==> config.mk <==
export PLATFORM = ihp-sg13g2
export DESIGN_NAME = ann_classifier_seq
export DESIGN_NICKNAME = d
export VERILOG_FILES = /design/src/rtl/ann_classifier_seq.sv
export SDC_FILE = /design/constraint.sdc
export NUM_CORES = 2
export LEC_CHECK = 0
export BUFFER_PORTS_ARGS = -buffer_cell sg13g2_buf_2
export CORE_UTILIZATION = 35
export DETAILED_ROUTE_END_ITERATION = 8
export PLACE_DENSITY = 0.47
export SETUP_SLACK_MARGIN = 0.02
export SLEW_MARGIN = 20
export SYNTH_ARGS = -nofsm -noshare
export SYNTH_HDL_FRONTEND = slang
export SYNTH_SLANG_ARGS = --single-unit
export TNS_END_PERCENT = 5
==> constraint.sdc <==
create_clock -name clk -period 9.3 [get_ports clk]
set_clock_uncertainty 0.15 [all_clocks]
set_input_delay 1.86 -clock clk [delete_from_list [all_inputs] [get_ports clk]]
set_output_delay 1.86 -clock clk [all_outputs]
set_load 0.05 [all_outputs]
==> src/rtl/ann_classifier_seq.sv <==
// ann_classifier_seq: 2-layer MLP stage classifier, one shared MAC, serial features, runtime-writable weights.
// Define ANN_MARGIN_EN to add out_margin (saturated best minus runner-up score).
module ann_classifier_seq #(
    parameter int N_FEAT  = 8,
    parameter int N_HID   = 4,
    parameter int N_CLASS = 4,
    parameter int DW      = 16,
    parameter int FRAC    = 8,
    parameter int ACC_W   = 40,
    parameter int CLS_W   = $clog2(N_CLASS),
    parameter int W_DEPTH = N_HID*N_FEAT+N_HID+N_CLASS*N_HID+N_CLASS,
    parameter int WA_W    = $clog2(W_DEPTH)
) (
    input  logic                 clk,
    input  logic                 rst_n,
    input  logic                 in_valid,
    output logic                 in_ready,
    input  logic signed [DW-1:0] in_data,
    input  logic                 w_we,
    input  logic [WA_W-1:0]      w_addr,
    input  logic signed [DW-1:0] w_data,
    output logic                 out_valid,
    input  logic                 out_ready,
    output logic [CLS_W-1:0]     out_class,
    output logic signed [DW-1:0] out_score,
`ifdef ANN_MARGIN_EN
    output logic signed [DW-1:0] out_margin,
`endif
    output logic                 busy
);
    localparam int B1  = N_HID*N_FEAT;
    localparam int B2  = B1+N_HID;
    localparam int BB2 = B2+N_CLASS*N_HID;
    localparam int CW  = $clog2(N_FEAT+N_HID+N_CLASS+1);
    localparam int FW  = N_FEAT > 1 ? $clog2(N_FEAT) : 1;
    localparam int HW  = N_HID > 1 ? $clog2(N_HID) : 1;
    localparam logic signed [ACC_W-1:0] SMAX = {{(ACC_W-DW+1){1'b0}}, {(DW-1){1'b1}}};
    localparam logic signed [ACC_W-1:0] SMIN = ~SMAX;

    typedef enum logic [2:0] {IDLE, L1, L2, FIN, OUT} state_t;

    state_t                   state_q, state_d;
    logic [CW-1:0]            cnt_q, cnt_d, nrn_q, nrn_d;
    logic signed [ACC_W-1:0]  acc_q, acc_d, v;
    logic signed [DW-1:0]     wmem [W_DEPTH];
    logic signed [DW-1:0]     feat_q [N_FEAT];
    logic signed [DW-1:0]     hid_q [N_HID];
    logic signed [DW-1:0]     best_q, score_q, w_rd, mac_a, v_sat;
    logic [CLS_W-1:0]         idx_q, cls_q;
    logic signed [2*DW-1:0]   prod;
    logic [WA_W-1:0]          wa;
    logic                     fin, last_nrn;

    // cnt reaching the fan-in marks the finalise cycle, which reads the bias instead of a weight
    assign fin      = (state_q == L1) ? (cnt_q == CW'(N_FEAT)) : (cnt_q == CW'(N_HID));
    assign last_nrn = nrn_q == ((state_q == L1) ? CW'(N_HID-1) : CW'(N_CLASS-1));
    assign wa       = (state_q == L1)
                    ? (fin ? WA_W'(B1) + WA_W'(nrn_q) : WA_W'(nrn_q)*WA_W'(N_FEAT) + WA_W'(cnt_q))
                    : (fin ? WA_W'(BB2) + WA_W'(nrn_q) : WA_W'(B2) + WA_W'(nrn_q)*WA_W'(N_HID) + WA_W'(cnt_q));
    assign w_rd     = wmem[wa];
    assign mac_a    = (state_q == L1) ? feat_q[FW'(cnt_q)] : hid_q[HW'(cnt_q)];
    assign prod     = mac_a * w_rd;
    assign v        = (acc_q + (ACC_W'(w_rd) <<< FRAC)) >>> FRAC;
    assign v_sat    = (v > SMAX) ? SMAX[DW-1:0] : (v < SMIN) ? SMIN[DW-1:0] : v[DW-1:0];

    always_comb begin
        state_d = state_q;
        cnt_d   = cnt_q;
        nrn_d   = nrn_q;
        acc_d   = acc_q;
        case (state_q)
            IDLE: if (in_valid) begin
                cnt_d   = (cnt_q == CW'(N_FEAT-1)) ? '0 : cnt_q + 1'b1;
                state_d = (cnt_q == CW'(N_FEAT-1)) ? L1 : IDLE;
            end
            L1, L2: if (!fin) begin
                acc_d = acc_q + ACC_W'(prod);
                cnt_d = cnt_q + 1'b1;
            end else begin
                acc_d   = '0;
                cnt_d   = '0;
                nrn_d   = last_nrn ? '0 : nrn_q + 1'b1;
                state_d = !last_nrn ? state_q : (state_q == L1) ? L2 : FIN;
            end
            FIN:     state_d = OUT;
            OUT:     state_d = out_ready ? IDLE : OUT;
            default: state_d = IDLE;
        endcase
    end

    always_ff @(posedge clk) begin
        if (!rst_n) begin
            state_q <= IDLE;
            cnt_q   <= '0;
            nrn_q   <= '0;
            acc_q   <= '0;
            best_q  <= '0;
            idx_q   <= '0;
            cls_q   <= '0;
            score_q <= '0;
        end else begin
            state_q <= state_d;
            cnt_q   <= cnt_d;
            nrn_q   <= nrn_d;
            acc_q   <= acc_d;
            if (state_q == L2 && fin && (nrn_q == '0 || v_sat > best_q)) begin
                best_q <= v_sat;
                idx_q  <= CLS_W'(nrn_q);
            end
            if (state_q == FIN) begin
                cls_q   <= idx_q;
                score_q <= best_q;
            end
        end
    end

    // weights, features and hidden activations are plain storage, untouched by reset
    always_ff @(posedge clk) begin
        if (w_we && state_q == IDLE && 32'(w_addr) < W_DEPTH) wmem[w_addr] <= w_data;
        if (state_q == IDLE && in_valid) feat_q[FW'(cnt_q)] <= in_data;
        if (state_q == L1 && fin) hid_q[HW'(nrn_q)] <= v_sat[DW-1] ? '0 : v_sat;
    end

`ifdef ANN_MARGIN_EN
    logic signed [DW-1:0] sec_q, marg_q;
    logic signed [DW:0]   diff;
    assign diff = {best_q[DW-1], best_q} - {sec_q[DW-1], sec_q};
    always_ff @(posedge clk) begin
        if (!rst_n) begin
            sec_q  <= '0;
            marg_q <= '0;
        end else begin
            if (state_q == L2 && fin)
                sec_q <= (nrn_q == '0) ? SMIN[DW-1:0] : (v_sat > best_q) ? best_q : (v_sat > sec_q) ? v_sat : sec_q;
            if (state_q == FIN)
                marg_q <= (diff[DW] != diff[DW-1]) ? (diff[DW] ? SMIN[DW-1:0] : SMAX[DW-1:0]) : diff[DW-1:0];
        end
    end
    assign out_margin = marg_q;
`endif

    assign in_ready  = state_q == IDLE;
    assign out_valid = state_q == OUT;
    assign busy      = state_q != IDLE;
    assign out_class = cls_q;
    assign out_score = score_q;
endmodule
After elaboration in Yosys (flattened, before gate mapping)
Memory sizes are Yosys's and may differ from the RTL's. A register that Yosys moved wholly into a read port is not among the register bits.
Cells that the tools add are included.
{"block": "word_totals", "register_bits": 89, "ramBits": 1084, "in_bits": 43, "output_inout_bits": 21, "elab_cells": 82, "mem_count": 3}
{"block": "op_classes", "add_sub_neg": 9, "mul": 1, "magnitude_cmp": 4, "n_eq_ne": 11, "muxes": 31, "reduce_logical": 15}
{"memory": "wmem", "depth": 56, "word_bits": 16, "read_ports": 1, "rd_clocked_by_memory_dff": 0, "write_ports": 1, "line": "45", "text": "logic signed [DW-1:0] wmem [W_DEPTH];"}
{"memory": "feat_q", "depth": 8, "word_bits": 16, "read_ports": 1, "rd_clocked_by_memory_dff": 1, "write_ports": 1, "line": "46", "text": "logic signed [DW-1:0] feat_q [N_FEAT];"}
{"memory": "hid_q", "depth": 4, "word_bits": 15, "read_ports": 1, "rd_clocked_by_memory_dff": 1, "write_ports": 1, "line": "47", "text": "logic signed [DW-1:0] hid_q [N_HID];"}
{"operator": "$mux 16", "n": 3}
{"operator": "$add 40x24->40", "n": 1}
{"operator": "$add 40x32->40", "n": 1}
{"operator": "$mux 40", "n": 1}
{"operator": "$gt 32x16->1 const B", "n": 1}
{"operator": "$lt 32x16->1 const B", "n": 1}
{"operator": "$mul 16x16->32", "n": 1}
{"operator": "$mux 5", "n": 4}
{"operator": "$mux 3", "n": 6}
{"operator": "$mux 6", "n": 3}
{"operator": "$gt 16x16->1", "n": 1}
{"operator": "$mux 15", "n": 1}
{"operator": "$add 6x5->6", "n": 2}
{"operator": "$add 6x5->6 const A", "n": 2}
{"operator": "$pmux 3 s4", "n": 1}
{"operator": "$add 5x1->5 const B", "n": 2}
{"operator": "$eq 5x3->1 const B", "n": 2}
{"operator": "$pmux 5 s2", "n": 1}
{"operator": "$mux 1", "n": 9}
{"operator": "$add 6x6->6 const A", "n": 1}
{"operator": "$eq 3x2->1 const B", "n": 2}
{"operator": "$logic_and 1x1->1", "n": 6}
{"operator": "$lt 6x6->1 const B", "n": 1}
{"operator": "$ne 2x2->1 const B", "n": 3}
{"operator": "other kinds (13)", "n": 15}

Longest topological paths before layout
An unclocked memory read counts as a cell.
{"block": "depth", "word_depth": 12, "ltp_mapped": 63, "depth_no_buf": 43}

Worst setup path after synthesis
No wires, ideal clock.
{"block": "synth_path", "kind": "register -> register", "start": "reg state_q[1]", "end": "reg acc_q[39]", "setup_time_ps": 126, "arrival_time_ps": 6211, "required_ps": 9024, "slack_ps": 2813, "path_stages_with_launch": 59, "n_path_buf": 15, "synth_period_minus_slack_ps": 6487, "path_cell_list": "dfrbpq_1 -> buf_16 -> or2_2 -> buf_16 -> nor2_2 -> buf_8 -> a221oi_1 -> buf_4 -> or4_2 -> buf_8 -> buf_16 -> a221oi_1 -> nor3_1 -> or4_1 -> mux4_1 -> buf_2 -> buf_8 -> and2_1 -> [... 23 more ...] -> a21oi_1 -> o21ai_1 -> buf_2 -> a21oi_2 -> o21ai_1 -> a221oi_1 -> buf_4 -> nand2_1 -> a21o_2 -> buf_8 -> a22oi_1 -> o21ai_1 -> a21oi_2 -> a21o_1 -> and3_2 -> a21oi_1 -> o21ai_1 -> a21oi_2"}
{"block": "synth_between", "elab_chain_len": 8, "elab_cells_between_ends": 12, "classes_between": "add/sub: 1; mul: 1; eq/ne: 2; mux: 6; reduce/logical: 1; memory: 1"}
{"element": "from (decl)", "line": "42", "text": "state_t state_q, state_d;"}
{"element": "from (signal assigned)", "line": "102", "text": "state_q <= state_d;"}
{"element": "$eq 3x1->1"}
{"element": "$mux 1", "line": "55", "text": "assign fin = (state_q == L1) ? (cnt_q == CW'(N_FEAT)) : (cnt_q == CW'(N_HID));"}
{"element": "$mux 6 (on tied branches)", "line": "59, 58"}
{"element": "$mux 6", "line": "58", "text": "? (fin ? WA_W'(B1) + WA_W'(nrn_q) : WA_W'(nrn_q)*WA_W'(N_FEAT) + WA_W'(cnt_q))"}
{"element": "$mem_v2 56x16"}
{"element": "$mul 16x16->32", "line": "62", "text": "assign prod = mac_a * w_rd;"}
{"element": "$add 40x32->40", "line": "77", "text": "acc_d = acc_q + ACC_W'(prod);"}
{"element": "$mux 40", "line": "76", "text": "L1, L2: if (!fin) begin"}
{"element": "to (signal assigned)", "line": "96", "text": "acc_q <= '0;"}
{"element": "to (signal assigned)", "line": "105", "text": "acc_q <= acc_d;"}
{"element": "to (decl)", "line": "44", "text": "logic signed [ACC_W-1:0] acc_q, acc_d, v;"}
Several ways; a longest one is shown, not always the timed one.
A chain may end at the register's enable or synchronous reset.

Worst setup path after layout
{"block": "layout_path", "start": "reg cnt_q[2]", "end": "reg acc_q[39]"}
{"block": "layout_between", "elab_chain_len": 8, "elab_cells_between_ends": 12, "classes_between": "add/sub: 3; mul: 1; eq/ne: 2; mux: 5; memory: 1"}
{"element": "from (decl)", "line": "43", "text": "logic [CW-1:0] cnt_q, cnt_d, nrn_q, nrn_d;"}
{"element": "from (signal assigned)", "line": "103", "text": "cnt_q <= cnt_d;"}
{"element": "branches (longest 7 deep; another with $add 40x32->40)"}
{"element": "$mux 40 (*)", "line": "76"}
Every way passes the cells marked *.

==> impl_metrics.yaml <==
detailed_routing:
  ant_nets: 0
  wl_metal2_um: 184000
  drt_first_pass_iters: 5
  drt-total-wl_um: 365000
  num_vias: 61300
  route.metal4.wl_um: 13500
  highest_layer: "Metal5"
  drt_iter0_drc: 3511
  route.metal3.wl_um: 167000
  viasPerCell: 6.49
  routedWlPerCell_um: 38.5
  route.detailed.drc: 0
flow_run:
  cap_violations: 0
critical_path:
  crit_required_ns: 9.46
  cp_slowest_stage_delay_ns: 0.30
  path_buf_inv: 10
  worstPathArrival_ns: 8.83
  crit_path_max_fanout: 8
  start_kind: "flop"
  crit_path_frequent_cell: "buf_1"
  critPathTopFamily: "compound AO/OA/AOI/OAI gates"
  endpoint_kind: "flop"
  slowest_stage: "a221oi_1"
  crit_type: "flop to flop"
global_route:
  overflow: 0
  grt_use_total_pct: 10.0
  grt_pass1_wl_um: 516000
  antenna_found_initial: 3
  first_global_vias: 62100
  grt_max_degree: 17
placement:
  gp_congestion: 0.479
  io_buffers: 63
  detailed_place.area_um2: 147000
  dpl.hpwl_um: 288000
cells_and_area:
  drive_gt1_share_pct: 5.40
  final_common_cell: "mux2_1"
  multi_input_area_um2: 72600
  final_area_um2: 157000
  area.sequential_um2: 57600
  area_delta_synth_final_pct: 9.61
  nets: 9486
  fill_cells: 25100
  mostFrequentLayoutCells: "mux2_1, dfrbpq_1, tiehi"
floorplan:
  taps: 0
  die_h_um: 674
  core_um2: 406000
  die_x_um: 674
  ios: 64
  row_count: 168
  die-area_um2: 455000
  start_util_pct: 35.3
sta:
  finalSetupViolations: 0
  worst_pin_slew_ns: 1.46
  fmax_ghz: 0.115
  drv_fanout: 1
  timing.setup.tns_ns: 0
  grt_setup_unrepaired: "false"
  period_minus_slack_ns: 8.67
  drv_slew: 0
  min_period_over_period_pct: 93.2
  max-slew-margin-rel_pct: 41.9
  finalHoldViolCount: 0
cts:
  htree_levels: 5
  ctsLongestPathBuffers: 4
  cts_tree: "built"
  cts.sinks: 1176
  cts_made_buffers: 197
  clk_pin_slew_worst_paths_ns: 0.03
  cts_root_buffer: "buf_16"
  clock_latency_ns: 0.44
power:
  ir_drop_mv: 3.28
  combPwrFrac_pct: 29.4
  internal_power_mw: 13.6
  pwr-share-clk_pct: 26.4
  switching_power_mw: 5.30
  p_sw_share_pct: 28.0
  pwr-share-seq_pct: 44.2
  pwr_density_cell_nw_per_um2: 121
  p_leak_nw: 16400
synth:
  synthesis.area_um2: 143000
  synth_flop_cell: "dfrbpq_1"
  avgSynthCellArea_um2: 17.4
  ys_warn_count: 1
  synthesis.instances: 8205
  yosysSeqAreaShare_pct: 40.3
  ys_seq_elements: 1176
  ys_types: 45
status:
  violations: "max-fanout violations"
  status: "finished with violations"
hold_path:
  hold_path_class: "flop to flop"
-- worst paths after layout --
check	from	slack, ns	cells past startpoint	endpoint
hold / removal	hid_q[1][12]	0.14	2	hid_q[1][12]
setup / recovery	cnt_q[2]	0.63	52	acc_q[39]
setup reg to reg	cnt_q[2]	0.63	52	acc_q[39]
hold reg to reg	hid_q[1][12]	0.14	2	hid_q[1][12]
-- what timing repair did --
item	CTS	global route
hold buffers	0	0
resized for setup	0	25
setup endpoints to repair	0	4
setup buffers	0	57
-- per-stage QoR --
step / instances / utilization, % / power [mW] / hold WS [ns] / setup slack (ns)
floorplan: 9380 / - / 12.7 / 0.112 / 2.81
global placement: 9187 / 36.1 / 13.9 / 0.132 / 0.238
detailed placement: 9187 / 36.1 / 13.9 / 0.136 / 0.210
CTS: 9400 / 38.5 / 18.9 / 0.141 / 0.116
global route: 9458 / 38.6 / 19.7 / 0.161 / 0.00128
finish: 9458 / 38.6 / 18.9 / 0.138 / 0.631
-- tightest hold or removal path, delay by kind of cell (launching register included) --
family / cells / cell delay [ns]
AOI/OAI and AO/OA: 1 / 0.04
DFF: 1 / 0.17
and+or+nand+nor: 1 / 0.04
-- power groups by stage --
stage	Clock [mW]	Combinational [mW]	Sequential, mW
3_5_place_dp	0	5.50	8.42
3_3_place_gp	0	5.48	8.41
5_1_grt	5.21	6.10	8.42
6_report	4.98	5.56	8.36
2_1_floorplan	0	4.49	8.26
4_1_cts	5.01	5.53	8.36
-- cells in the mapped netlist, drive strengths merged, types with 20 or more instances --
library cell	n	share of area (%)
mux2	1199	15
and2	154	0.98
o21ai	505	3.2
and3	52	0.46
mux4	167	4.4
inv	189	0.74
and4	20	0.20
or2	71	0.45
or3	35	0.31
nor2b	104	0.66
buf	1084	8.3
a21o	160	1.4
nand2	585	3.0
a21oi	447	2.9
nand3b	31	0.28
nor3	199	1.4
or4	26	0.27
nand4	86	0.65
a22oi	145	1.1
dfrbpq	1176	40
a221oi	111	1.1
nor2	535	2.8
nand3	268	1.7
nor4	43	0.39
xor2	153	1.6
nand2b	131	0.84
xnor2	528	5.4
-- sequential cells by signal, indices dropped and copies added (netlist names), named ones only --
signal and count:
best_q 16, out_class 2, idx_q 2, feat_q 128, cnt_q 5, wmem 896, state_q 3, acc_q 40
nrn_q 5, hid_q 60, out_score 16
-- metal layers --
| layer | up-vias | GRT usage, % |
|---|---|---|
| Metal1 | 30600 | - |
| Metal5 | - | 0 |
| Metal3 | 1542 | 16.9 |
| Metal4 | 17 | 0.413 |
| Metal2 | 29200 | 23.3 |
-- cells by family after synthesis --
| family | synth area share, % |
|---|---|
| other | 0.00507 |
| DFF | 40.3 |
| xor gates and xnor gates | 6.91 |
| muxes | 19.7 |
| and+or+nand+nor | 14.4 |
| AOI/OAI and AO/OA | 9.78 |
| buffers and inverters | 9.00 |
-- area by class of cell --
type | count | area share [%]
multi-input cells | 5755 | 46.3
flip-flops and latches | 1176 | 36.7
clock buffers | 209 | 6.05
tie cells | 1176 | 5.44
repair buffers | 948 | 4.78
inverters | 189 | 0.672
clock inverters | 4 | 0.0185
diodes | 1 | 0.00347
(Power assumes the default switching activity.)
